### src/rtl/cic_decim_comb_chain.sv
`default_nettype none
// ============================================================================
// Module      : cic_decim_comb_chain
// Description : Back end of a CIC decimator. Keeps one of every R valid input
//               samples, then runs the decimated stream through CIC_N cascaded
//               comb stages (y = x - x[n-CIC_M]) at full DW width with modular
//               wrap-around. Pruning/truncation happen downstream.
//
// Build option: define CIC_VARIABLE_RATE_EN to make the decimation ratio
//               runtime-programmable through s_axis_rate_*. Without it the
//               ratio is fixed at CIC_R and the rate ports are ignored.
//
// Ports       :
//   clk                 in   rising-edge clock
//   reset_n             in   asynchronous active-low reset
//   s_axis_in_tdata     in   [DW]      signed sample from the integrator chain
//   s_axis_in_tvalid    in             one sample per high cycle
//   s_axis_rate_tdata   in   [RATE_DW] new ratio (variable-rate build only)
//   s_axis_rate_tvalid  in             rate load strobe (variable-rate build)
//   m_axis_out_tdata    out  [DW]      filtered, decimated sample
//   m_axis_out_tvalid   out            one-cycle strobe for m_axis_out_tdata
//
// Revision    : 1.0 - initial release
// ============================================================================
module cic_decim_comb_chain #(
    parameter int DW      = 18,
    parameter int CIC_R   = 10,
    parameter int CIC_N   = 7,
    parameter int CIC_M   = 1,
    parameter int RATE_DW = 16
) (
    input  logic               clk,
    input  logic               reset_n,
    input  logic [DW-1:0]      s_axis_in_tdata,
    input  logic               s_axis_in_tvalid,
    input  logic [RATE_DW-1:0] s_axis_rate_tdata,
    input  logic               s_axis_rate_tvalid,
    output logic [DW-1:0]      m_axis_out_tdata,
    output logic               m_axis_out_tvalid
);

`ifdef CIC_VARIABLE_RATE_EN
    // Counter must cover any ratio the rate bus can program.
    localparam int C_CNT_W = RATE_DW;
`else
    // Fixed ratio: counter only needs to reach CIC_R-1 (keep at least 1 bit).
    localparam int C_CNT_W = (CIC_R > 1) ? $clog2(CIC_R) : 1;
`endif

    logic [C_CNT_W-1:0] r_cnt;
    logic [C_CNT_W-1:0] w_last;      // counter value at which a sample is kept
    logic               w_rate_load;
    logic [DW-1:0]      r_ds_data;
    logic               r_ds_valid;

    // ------------------------------------------------------------------------
    // Ratio source
    // ------------------------------------------------------------------------
`ifdef CIC_VARIABLE_RATE_EN
    logic [C_CNT_W-1:0] r_rate;
    logic [C_CNT_W-1:0] w_rate_new;

    // A programmed ratio of 0 would never match the counter; treat it as 1.
    assign w_rate_new  = (s_axis_rate_tdata == '0) ? C_CNT_W'(1) : s_axis_rate_tdata;
    assign w_last      = r_rate - C_CNT_W'(1);
    assign w_rate_load = s_axis_rate_tvalid;

    always_ff @(posedge clk or negedge reset_n) begin
        if (!reset_n) begin
            r_rate <= C_CNT_W'(CIC_R);
        end else if (s_axis_rate_tvalid) begin
            r_rate <= w_rate_new;
        end
    end
`else
    localparam logic [C_CNT_W-1:0] C_LAST = C_CNT_W'(CIC_R - 1);

    logic w_unused;

    assign w_last      = C_LAST;
    assign w_rate_load = 1'b0;
    assign w_unused    = ^{s_axis_rate_tdata, s_axis_rate_tvalid};
`endif

    // ------------------------------------------------------------------------
    // Downsampler: counts valid inputs only; keeps the one at count R-1.
    // A rate load takes priority over a coincident sample, which is dropped.
    // ------------------------------------------------------------------------
    always_ff @(posedge clk or negedge reset_n) begin
        if (!reset_n) begin
            r_cnt      <= '0;
            r_ds_data  <= '0;
            r_ds_valid <= 1'b0;
        end else begin
            r_ds_valid <= 1'b0;
            if (w_rate_load) begin
                r_cnt <= '0;
            end else if (s_axis_in_tvalid) begin
                if (r_cnt == w_last) begin
                    r_cnt      <= '0;
                    r_ds_data  <= s_axis_in_tdata;
                    r_ds_valid <= 1'b1;
                end else begin
                    r_cnt <= r_cnt + C_CNT_W'(1);
                end
            end
        end
    end

    // ------------------------------------------------------------------------
    // Comb chain. Element 0 is the downsampler output, element k+1 is the
    // output of comb stage k.
    // ------------------------------------------------------------------------
    logic [DW-1:0] w_stage_data  [CIC_N+1];
    logic          w_stage_valid [CIC_N+1];

    assign w_stage_data[0]  = r_ds_data;
    assign w_stage_valid[0] = r_ds_valid;

    generate
        for (genvar k = 0; k < CIC_N; k++) begin : g_comb
            logic [DW-1:0] r_dly [CIC_M];   // r_dly[CIC_M-1] is x[n-CIC_M]
            logic [DW-1:0] r_out;
            logic          r_vld;

            always_ff @(posedge clk or negedge reset_n) begin
                if (!reset_n) begin
                    for (int j = 0; j < CIC_M; j++) begin
                        r_dly[j] <= '0;
                    end
                    r_out <= '0;
                    r_vld <= 1'b0;
                end else begin
                    r_vld <= w_stage_valid[k];
                    if (w_stage_valid[k]) begin
                        // Unsigned DW-bit subtraction is the intended modulo
                        // 2^DW CIC arithmetic; overflow wraps by design.
                        r_out    <= w_stage_data[k] - r_dly[CIC_M-1];
                        r_dly[0] <= w_stage_data[k];
                        for (int j = 1; j < CIC_M; j++) begin
                            r_dly[j] <= r_dly[j-1];
                        end
                    end
                end
            end

            assign w_stage_data[k+1]  = r_out;
            assign w_stage_valid[k+1] = r_vld;
        end
    endgenerate

    assign m_axis_out_tdata  = w_stage_data[CIC_N];
    assign m_axis_out_tvalid = w_stage_valid[CIC_N];

endmodule
`default_nettype wire

### config.mk
export PLATFORM = ihp-sg13g2
export DESIGN_NAME = cic_decim_comb_chain
export DESIGN_NICKNAME = d
export VERILOG_FILES = /design/src/rtl/cic_decim_comb_chain.sv
export SDC_FILE = /design/constraint.sdc
export NUM_CORES = 1
export LEC_CHECK = 0
export ABC_AREA = 1
export BUFFER_PORTS_ARGS = -buffer_cell sg13g2_buf_1
export CAP_MARGIN = 20
export CORE_UTILIZATION = 45
export CTS_CLUSTER_SIZE = 6
export DETAILED_ROUTE_END_ITERATION = 6
export GPL_ROUTABILITY_DRIVEN = 1
export SYNTH_ARGS = -nofsm -noshare
export SYNTH_HDL_FRONTEND = slang
export SYNTH_SLANG_ARGS = --single-unit
### constraint.sdc
create_clock -name clk -period 2.2 [get_ports clk]
set_input_delay 0.33 -clock clk [delete_from_list [all_inputs] [get_ports clk]]
set_output_delay 0.33 -clock clk [all_outputs]
set_load 0.01 [all_outputs]
# Word-level counts from Yosys, hierarchy flattened
# Index checks and enable logic that the tools add are counted.
# op_classes
n_addsub,8
eq_ne,1
muxes,3
n_reduce_logical,1
# op_table
cell,count
subtractor 18 bit,7
"adder 4 x 1 -> 4 bit, second input constant",1
"== test 4 bit, second input constant",1
two-way mux 4 bit,1
two-way mux 1 bit,2
AND reduction 2 bit,1
# totals
register_bits,282
inputBits,38
output_inout_bits,19
wordCells,37

# Depth between registers and ports, before layout
# Gate-level depths: netlist of the first run.
# logic_depth
ltp_word,3
ltp_mapped,25
mapped_depth_nobuf,25

# Least setup slack after synthesis of the first run
# OpenSTA, ideal clock, no wires.
# synth_path
kind,reg2reg
from,register g_comb[2].r_dly[0] (netlist bit)
to,register g_comb[2].r_out[16]
setup_ns,0.117
t_arrival_ns,1.544
required_ns,2.083
path_slack_ns,0.539
stages_incl_launch_ff,24
n_path_buf,0
synth_period_minus_slack_ns,1.661
path_cell_list,dfrbpq_1 -> inv_8 -> nor2_2 -> o21ai_1 -> nand2_2 -> nand2_2 -> nand2_2 -> nand2_2 -> nand2_2 -> nand2_2 -> nand3_1 -> nand2_2 -> nand3_1 -> nand2_2 -> nand2_2 -> nand2_2 -> nand3_1 -> nand2_2 -> nand3_1 -> nand2_2 -> nand2_2 -> nand2b_2 -> nand3_1 -> nand2_2
# synth_via
elab_chain_len,1
# synth_lines
item,line,source
"start, declared",122,logic [DW-1:0] r_dly [CIC_M];
"start signal, assigned by index",141,r_dly[j] <= r_dly[j-1];
subtractor 18 bit,138,r_out <= w_stage_data[k] - r_dly[CIC_M-1];
"end signal, assigned",138,
"end, declared",123,logic [DW-1:0] r_out;
# Every way passes these cells.
# A chain may end at the register's enable or synchronous reset.

# Worst setup path in the final report of the first run
# Ends and elaborated chain as after synthesis.

==> results of run 1 <==
-- power breakdown --
part	switching (mW)	internal, mW
registers	1.10	10.1
logic	4.75	3.59
clock network	1.61	3.45
total	7.46	17.1
-- area by class of cell --
cell class              count  area (sq um)
repair buffers            168          1256
fillers                  3544         30430
inverters                 189          1078
clock buffers              57          2390
flip-flops and latches    282         13810
multi-input cells        1315         12120
-- kinds of logic (layout without fill, tap and decap cells) --
logic type	Yosys count	in the layout	synth area share, %
buffers and inverters	283	414	7.085
multiplexers	13	13	0.8449
AO/OA/AOI/OAI	346	346	11.41
flip-flops	282	282	49.49
AND/OR/NAND/NOR	820	820	24.10
XOR/XNOR	136	136	7.072
-- flip-flops by register name (all words and copies together), names as in the netlist --
register and count:
m_axis_out_tdata 18, g_comb.r_vld 6, r_ds_valid 1, r_cnt 4
r_ds_data 18, g_comb.r_dly 126, m_axis_out_tvalid 1, g_comb.r_out 108
-- cell usage after synthesis, types with 4 or more instances --
master,n,area (sq um)
a21oi_1,210,1905
a22oi_1,20,217.0
and2_1,6,54.43
buf_1,80,580.6
buf_8,10,235.9
dfrbpq_1,282,13810
inv_1,180,979.8
inv_2,4,29.03
mux2_1,13,235.9
nand2_1,292,2119
nand2_2,111,1208
nand2b_1,67,607.8
nand3_1,69,626.0
nand3b_1,6,76.20
nor2_1,240,1742
nor2_2,4,43.55
nor2b_1,17,154.2
o21ai_1,113,1025
xnor2_1,95,1379
xor2_1,41,595.1
-- worst register-to-register path, stage delays in order, from the launching register on --
cell,delay [ns]
dfrbpq_1,0.21
inv_8,0.03
nor2_2,0.04
o21ai_1,0.17
nand2_2,0.08
nand2_2,0.05
nand2_2,0.07
nand2_2,0.06
nand2_2,0.07
nand2_2,0.04
nand3_1,0.13
nand2_2,0.06
nand3_1,0.09
nand2_2,0.05
nand2_2,0.05
nand2_2,0.04
nand3_1,0.14
nand2_2,0.07
nand3_1,0.12
nand2_2,0.06
nand2_2,0.05
nand2b_2,0.03
nand3_1,0.08
nand2_2,0.04
-- per-layer routing --
| layer | wire, um | vias to the layer above | track usage, % |
|---|---|---|---|
| Metal2 | 21810 | 4934 | 16.04 |
| Metal4 | 247 | 2 | 0.02128 |
| Metal3 | 16990 | 55 | 10.48 |
| Metal1 | - | 6445 | - |
| Metal5 | 7 | - | 0 |
-- path summary, 6_finish.rpt --
check | startpoint | endpoint | slack (ns) | cells after the start
setup / recovery | g_comb[2].r_dly[0] | g_comb[2].r_out[16] | 0.27 | 23
hold / removal | s_axis_in_tdata[11] | r_ds_data[11] | 0.19 | 3
setup reg to reg | g_comb[2].r_dly[0] | g_comb[2].r_out[16] | 0.27 | 23
hold reg to reg | r_cnt[0] | r_cnt[0] | 0.28 | 1
max in group asynchronous | reset_n | g_comb[0].r_dly[16] | 1.13 | 4
min in group asynchronous | reset_n | g_comb[4].r_dly[12] | 0.61 | 2
==> impl_metrics.py, run 1 <==
metrics = {
    "logic_synthesis": {
        "seq_area_frac_synth_pct": 49.49,
        "synthesis.nets": 1918,
        "synth_area_sq_um": 27920,
        "synth-warning-count": 1,
        "synth_seq_cells": 282,
        "syn_inst": 1880,
        "yosysUniqueCellTypes": 30,
        "avgSynthCellArea_sq_um": 14.85,
        "synth_flop_cell": "dfrbpq_1",
    },
    "clock_network": {
        "clkSlewWorstSetupHoldPaths_ns": 0.02,
        "cts_tree": "done",
        "clk_latency_ns": 0.32,
        "numCtsBuffers": 56,
        "cts_sinks": 282,
        "cts-resized-gates": 0,
        "root_buffer": "buf_8",
        "h-tree-depth": 3,
        "cts_setup_buffers": 0,
        "cts.path.max_buffers": 3,
        "hold_buffers": 0,
    },
    "route": {
        "drt-initial-drc-count": 357,
        "via_count": 11440,
        "wirelength_mm": 39.05,
        "antenna_left": 0,
        "drc": 0,
        "drt_pass1_iterations": 4,
        "wl_per_cell_um": 19.42,
        "viasPerCell": 5.687,
    },
    "timing": {
        "drv_fanout": 0,
        "timing.hold.ws_ns": 0.1859,
        "max_freq_mhz": 518.9,
        "fin_setup_tns_ns": 0,
        "fin_crit_ns": 1.927,
        "rsz0062_at_grt": "false",
        "finClkSkew_ns": 0.01446,
        "slew_headroom_pct": 87.09,
        "finalCritPeriodShare_pct": 87.59,
        "tightestPinTransition_ns": 0.3236,
        "hold_viol_final": 0,
        "setup_viol": 0,
        "finalMaxSlewViolations": 0,
        "fin_ws_ns": 0.2730,
    },
    "setup_path": {
        "crit_top_cell": "nand2_2",
        "crit_fanout": 3,
        "crit_path_cell_trace": "inv_8, nor2_2, o21ai_1, nand2_2, nand2_2, nand2_2, nand2_2, nand2_2, nand2_2, nand3_1, nand2_2, nand3_1, nand2_2, nand2_2, nand2_2, nand3_1, nand2_2, nand3_1, nand2_2, nand2_2, nand2b_2, nand3_1, nand2_2",
        "critPathCaptureType": "register",
        "critical_path_class": "register to register",
        "worstPathArrival_ns": 2.12,
        "startpoint_type": "register",
        "path_buf_inv": 1,
        "path_delay_family": "simple AND/OR/NAND/NOR gates",
        "crit_required_ns": 2.39,
        "max_stage_delay_ns": 0.21,
        "cp_slowest_cell": "dfrbpq_1",
    },
    "final_layout": {
        "final_area_sq_um": 30660,
        "final_common_cell": "nand2_1",
        "layout-drive-gt1-share_pct": 9.647,
        "final_nets": 2050,
        "mostFrequentLayoutCells": "292 x nand2_1, 282 x dfrbpq_1, 240 x nor2_1, 210 x a21oi_1, 180 x inv_1",
        "area_growth_pct": 9.833,
        "diodes": 0,
        "fin_util_pct": 50.19,
        "stdcell_count": 2011,
    },
    "power": {
        "peakVddDrop_uv": 24960,
        "total_power_mw": 24.58,
        "powerDensity_nw_per_um2": 801.6,
        "p_leak_nw": 2072,
    },
    "die": {
        "boundaryPins": 57,
        "die_w_um": 284.1,
        "start_util_pct": 45.70,
        "core_sq_um": 61090,
        "rows": 65,
        "nWellTaps": 0,
        "die_area_sq_um": 80700,
        "die_h_um": 284.1,
    },
    "grt": {
        "grt_pass1_vias": 11850,
        "grt_use_total_pct": 6.502,
        "gr-total-overflow": 0,
        "grt_max_degree": 9,
        "grt_pass1_wl_mm": 67.21,
        "grt_antenna_before_repair": 0,
    },
    "placed_design": {
        "placed_cell_area_sq_um": 28270,
        "dp_slack_ns": 0.2655,
        "place.gp.congestion": 0.4582,
        "place_inst": 1954,
        "dpl.hpwl_mm": 29.69,
        "io_buffers": 39,
    },
    "outcome": {
        "run_status": "finished, final reports clean",
    },
    "flow_run": {
        "maxCapViolCount": 0,
    },
    "hold_path": {
        "hold_path_class": "primary input to register",
    },
}
(Power assumes the default switching activity.)
==> inputs of run 2 (changes only) <==
CORE_UTILIZATION = 35   (was 45)
==> run 2 against run 1 <==
Effect of this change:
- clock power grew 7.3%
- non-clock buffer count unchanged
- sequential cell count unchanged
- setup slack gained 0.034 ns
- die area grew 25%
- cell area grew 0.74%
- clock skew down 0.0012 ns
- register-to-register slack gained 0.03 ns
- sequential share of layout area down 0.33 points
- maximum frequency grew 1.8%
- global-route usage is 1.5 points lower
- largest cell class unchanged
- highest routed layer is now Metal4
==> impl_metrics.py, run 2 (synthesis gave the netlist of run 1 again) <==
metrics = {
    "outcome": {
        "run_status": "finished, final reports clean",
    },
    "flow_run": {
        "maxCapViolCount": 0,
    },
    "final_layout": {
        "area_growth_pct": 10.65,
        "fill_cells": 4921,
        "layout-drive-gt1-share_pct": 9.846,
        "seq_area_sq_um": 13810,
        "regMostFlops": "g_comb.r_dly",
        "largest_reg_flops": 126,
        "final_area_sq_um": 30890,
        "final_nets": 2050,
        "reg.largest.list": "g_comb.r_dly (126), g_comb.r_out (108)",
        "diodes": 0,
        "final_common_cell": "nand2_1",
        "multi_input_area_sq_um": 12120,
        "mostFrequentLayoutCells": "292 x nand2_1, 282 x dfrbpq_1, 240 x nor2_1, 210 x a21oi_1, 180 x inv_1",
    },
    "clock_network": {
        "numCtsBuffers": 56,
        "cts_sinks": 282,
        "cts-resized-gates": 0,
        "root_buffer": "buf_16",
        "cts.path.max_buffers": 3,
        "cts_tree": "done",
        "clk_latency_ns": 0.28,
        "cts_setup_buffers": 0,
        "h-tree-depth": 3,
        "hold_buffers": 0,
        "clkSlewWorstSetupHoldPaths_ns": 0.03,
    },
    "route": {
        "viasPerCell": 5.752,
        "via_count": 11570,
        "drt-initial-drc-count": 370,
        "wl_per_cell_um": 18.86,
        "drt_pass1_iterations": 6,
        "antenna_left": 0,
        "wirelength_mm": 37.93,
        "drc": 0,
    },
    "timing": {
        "max_freq_mhz": 528.1,
        "tightestPinTransition_ns": 0.3225,
        "hold_viol_final": 0,
        "fin_ws_ns": 0.3065,
        "setup_viol": 0,
        "finalMaxSlewViolations": 0,
        "fin_crit_ns": 1.893,
        "drv_fanout": 0,
        "finalCritPeriodShare_pct": 86.07,
        "fin_setup_tns_ns": 0,
        "finClkSkew_ns": 0.01328,
        "slew_headroom_pct": 87.14,
        "rsz0062_at_grt": "false",
    },
    "grt": {
        "grt_max_degree": 9,
        "grt_antenna_before_repair": 0,
        "grt_pass1_vias": 11770,
        "grt_pass1_wl_mm": 65.62,
        "gr-total-overflow": 0,
        "grt_use_total_pct": 5.046,
    },
    "die": {
        "die_area_sq_um": 100800,
        "die_h_um": 317.4,
        "boundaryPins": 57,
        "start_util_pct": 35.42,
        "die_w_um": 317.4,
        "rows": 74,
        "nWellTaps": 0,
        "core_sq_um": 78810,
    },
    "setup_path": {
        "critical_path_class": "register to register",
        "critPathCaptureType": "register",
        "startpoint_type": "register",
        "worstPathArrival_ns": 2.05,
        "crit_fanout": 4,
        "crit_required_ns": 2.36,
        "rrSetupSlack_ns": 0.31,
    },
    "placed_design": {
        "dp_slack_ns": 0.2949,
        "dpl.hpwl_mm": 28.22,
        "io_buffers": 39,
        "placed_cell_area_sq_um": 28300,
        "place.gp.congestion": 0.4612,
    },
    "power": {
        "peakVddDrop_uv": 28650,
        "powerDensity_nw_per_um2": 805.2,
        "p_leak_nw": 3171,
    },
    "hold_path": {
        "hold_path_class": "primary input to register",
    },
}
run 2: critical path: stages, from the launching register on:
cell      delay, ns
dfrbpq_1       0.21
nor2_2         0.06
o21ai_1        0.17
nand2_1        0.10
nand2_2        0.07
nand2_2        0.06
nand3_1        0.06
nand3_1        0.11
nand2_2        0.07
nand2_2        0.05
nand2_2        0.06
nand2_2        0.05
nand2_2        0.04
nand2_2        0.05
nand2_2        0.05
nand2_2        0.06
nand3_1        0.06
nand3_1        0.15
nand2_2        0.07
nand2_2        0.05
nand2b_1       0.05
nand3_1        0.09
nand2_1        0.05
run 2: final timing paths:
kind | startpoint | end | cells past startpoint
max in group asynchronous | reset_n | g_comb[3].r_dly[17] | 3
hold reg to reg | r_cnt[0] | r_cnt[0] | 1
hold / removal | s_axis_in_tvalid | r_cnt[0] | 2
setup reg to reg | g_comb[5].r_out[0] | m_axis_out_tdata[16] | 22
min in group asynchronous | reset_n | g_comb[3].r_out[17] | 2
setup / recovery | g_comb[5].r_out[0] | m_axis_out_tdata[16] | 22
run 2: layout make-up:
type	instances	area share, %
timing repair buffer	168	4.165
inverter	189	3.489
multi-input combinational	1315	39.25
clock buffer	57	8.371
sequential	282	44.73
run 2: power breakdown:
part	switching, mW	internal (mW)	total [mW]
registers	1.10	10.1	11.2
clock network	1.67	3.76	5.43
logic	4.67	3.59	8.26
total	7.43	17.4	24.9
run 2: metrics by stage:
| stage | power, mW | hold WS [ns] | instances | utilization (%) |
|---|---|---|---|---|
| after global routing | 26.55 | 0.1321 | 2011 | 39.19 |
| final | 24.87 | 0.1981 | 2011 | 39.19 |
| after CTS | 25.05 | 0.1272 | 2011 | 39.19 |
| after global placement | 19.32 | 0.2677 | 1954 | 35.91 |
| after floorplan | 18.09 | 0.1911 | 1880 | - |
| after detailed placement | 19.53 | 0.2727 | 1954 | 35.91 |
run 2: per-layer routing:
metal	global-route usage [%]	wire [um]	vias to the layer above	part of all wire (%)
Metal5	0	0	-	0
Metal4	0	479	0	1.3
Metal2	13.15	22160	5029	58
Metal3	7.584	15280	96	40
Metal1	-	-	6442	-
==> inputs of run 3 (changes only) <==
clock period = 1.91 ns   (was 2.2 ns; I/O delays follow)
==> run 3 against run 2 <==
Effect of this change:
- final cell count rose by 7.0%
- cell area grew 3.9%
- maximum frequency down 0.40%
- register-to-register slack got worse by 0.30 ns
- power is 20% higher
- highest routed layer unchanged
- critical endpoint is now g_comb[0].r_out[1]
- largest cell class unchanged
- critical path depth unchanged
- routed wire length up 6.5%
- hold slack got worse by 0.033 ns
==> impl_metrics.py, run 3 (synthesis gave the netlist of run 1 again) <==
metrics = {
    "flow_run": {
        "maxCapViolCount": 0,
    },
    "placed_design": {
        "io_buffers": 39,
        "place_inst": 1970,
        "dpl.hpwl_mm": 28.81,
        "place.gp.congestion": 0.4605,
        "dp_slack_ns": 0.03339,
    },
    "final_layout": {
        "diodes": 0,
        "regMostFlops": "g_comb.r_dly",
        "largest_reg_flops": 126,
        "reg.largest.list": "g_comb.r_dly (126), g_comb.r_out (108)",
        "final_nets": 2190,
        "area_growth_pct": 14.96,
        "final_common_cell": "buf_1",
        "fill_cells": 4852,
        "layout-drive-gt1-share_pct": 11.99,
        "stdcell_count": 2151,
        "mostFrequentLayoutCells": "284 x buf_1, 268 x dfrbpq_1, 262 x nand2_1, 240 x nor2_1, 207 x a21oi_1",
    },
    "timing": {
        "slew_headroom_pct": 85.49,
        "rsz0062_at_grt": "true",
        "setup_viol": 0,
        "hold_viol_final": 0,
        "timing.hold.ws_ns": 0.1651,
        "tightestPinTransition_ns": 0.3639,
        "fin_setup_tns_ns": 0,
        "fin_crit_ns": 1.901,
        "fin_ws_ns": 0.008917,
        "drv_fanout": 0,
        "finalMaxSlewViolations": 0,
        "finClkSkew_ns": 0.009789,
        "max_freq_mhz": 526.0,
        "finalCritPeriodShare_pct": 99.53,
    },
    "power": {
        "total_power_mw": 29.95,
        "peakVddDrop_uv": 24560,
        "combPwrFrac_pct": 36.0,
        "p_leak_nw": 3110,
        "switching_share_pct": 30.35,
        "power_frac_clock_pct": 20.9,
        "powerDensity_nw_per_um2": 933.1,
        "seqPwrFrac_pct": 43.1,
        "internal_power_mw": 20.85,
        "power.switching_mw": 9.090,
    },
    "route": {
        "wl_per_cell_um": 18.79,
        "viasPerCell": 5.656,
        "via_count": 12170,
        "drt-initial-drc-count": 462,
        "antenna_left": 0,
        "wirelength_mm": 40.41,
        "drt_pass1_iterations": 4,
        "drc": 0,
    },
    "grt": {
        "grt_pass1_wl_mm": 66.22,
        "grt_max_degree": 9,
        "grt_antenna_before_repair": 0,
        "grt_pass1_vias": 11760,
        "grt_use_total_pct": 5.070,
        "gr-total-overflow": 0,
    },
    "clock_network": {
        "h-tree-depth": 3,
        "cts_tree": "done",
        "cts_sinks": 282,
        "cts.path.max_buffers": 3,
        "clkSlewWorstSetupHoldPaths_ns": 0.02,
        "root_buffer": "buf_16",
        "clk_latency_ns": 0.27,
        "numCtsBuffers": 56,
    },
    "die": {
        "core_sq_um": 78810,
        "nWellTaps": 0,
        "rows": 74,
        "die_w_um": 317.4,
        "die_area_sq_um": 100800,
        "start_util_pct": 35.42,
        "die_h_um": 317.4,
        "boundaryPins": 57,
    },
    "setup_path": {
        "critPathCaptureType": "register",
        "crit_required_ns": 2.05,
        "worstPathArrival_ns": 2.05,
        "critical_path_class": "register to register",
        "crit_fanout": 2,
        "startpoint_type": "register",
    },
    "outcome": {
        "run_status": "finished, final reports clean",
    },
    "hold_path": {
        "hold_path_class": "primary input to register",
    },
}
[run 3: metrics by stage]
stage | util, % | area, sq um
2_1_floorplan | - | 27920
3_5_place_dp | 36.09 | 28440
3_3_place_gp | 36.08 | 28440
6_report | 40.72 | 32090
4_1_cts | 39.37 | 31030
5_1_grt | 40.72 | 32090
[run 3: final cells by class]
class                   instances  area (sq um)  area share [%]
clock buffers                  57          2586           8.056
inverters                     189          1080           3.364
repair buffers                308          2333           7.270
flip-flops and latches        282         13840           43.13
multi-input cells            1315         12250           38.18
[run 3: worst paths after layout]
check | from | to | slack (ns) | depth (start not counted)
worst max register to register | g_comb[0].r_dly[1] | g_comb[0].r_out[1] | 0.009 | 22
min in group asynchronous | reset_n | r_ds_valid | 0.59 | 2
worst max-delay path | g_comb[0].r_dly[1] | g_comb[0].r_out[1] | 0.009 | 22
worst min register to register | r_cnt[0] | r_cnt[0] | 0.27 | 1
worst min-delay path | s_axis_in_tvalid | r_cnt[0] | 0.17 | 2
max in group asynchronous | reset_n | g_comb[3].r_dly[12] | 0.81 | 4
[run 3: worst max-delay path, cell delays in order, from the launching register on]
cell and delay, ns:
dfrbpq_1 0.19, xnor2_1 0.14, buf_1 0.11, buf_1 0.07, buf_1 0.07, buf_1 0.06, buf_1 0.06, buf_1 0.06
buf_1 0.06, buf_1 0.06, buf_1 0.06, buf_1 0.06, buf_1 0.07, buf_1 0.07, buf_1 0.07, buf_1 0.06
buf_1 0.06, buf_1 0.06, buf_1 0.07, buf_1 0.07, buf_1 0.08, xnor2_1 0.10, a21oi_2 0.07
[run 3: repair_timing]
action | 4_1_cts | 5_1_grt
endpoints found under the setup margin | 0 | 23
endpoints found under the hold margin | 0 | 0
setup buffers | 0 | 126
gates resized for setup | 0 | 52
hold buffers | 0 | 0
[run 3: metal layers]
| metal | vias up | track usage (%) | wire length [um] |
|---|---|---|---|
| Metal5 | - | 0 | 0 |
| Metal4 | 0 | 0 | 576 |
| Metal2 | 5327 | 13.16 | 23960 |
| Metal3 | 110 | 7.667 | 15880 |
| Metal1 | 6728 | - | - |
[run 3: power by group through the flow]
stage	logic (mW)	clock network, mW	registers (mW)
after global placement	9.45	0	12.9
after CTS	9.66	6.35	12.9
after floorplan	8.34	0	12.5
after global routing	12.2	6.58	13.1
after detailed placement	9.62	0	12.9
final	10.8	6.26	12.9
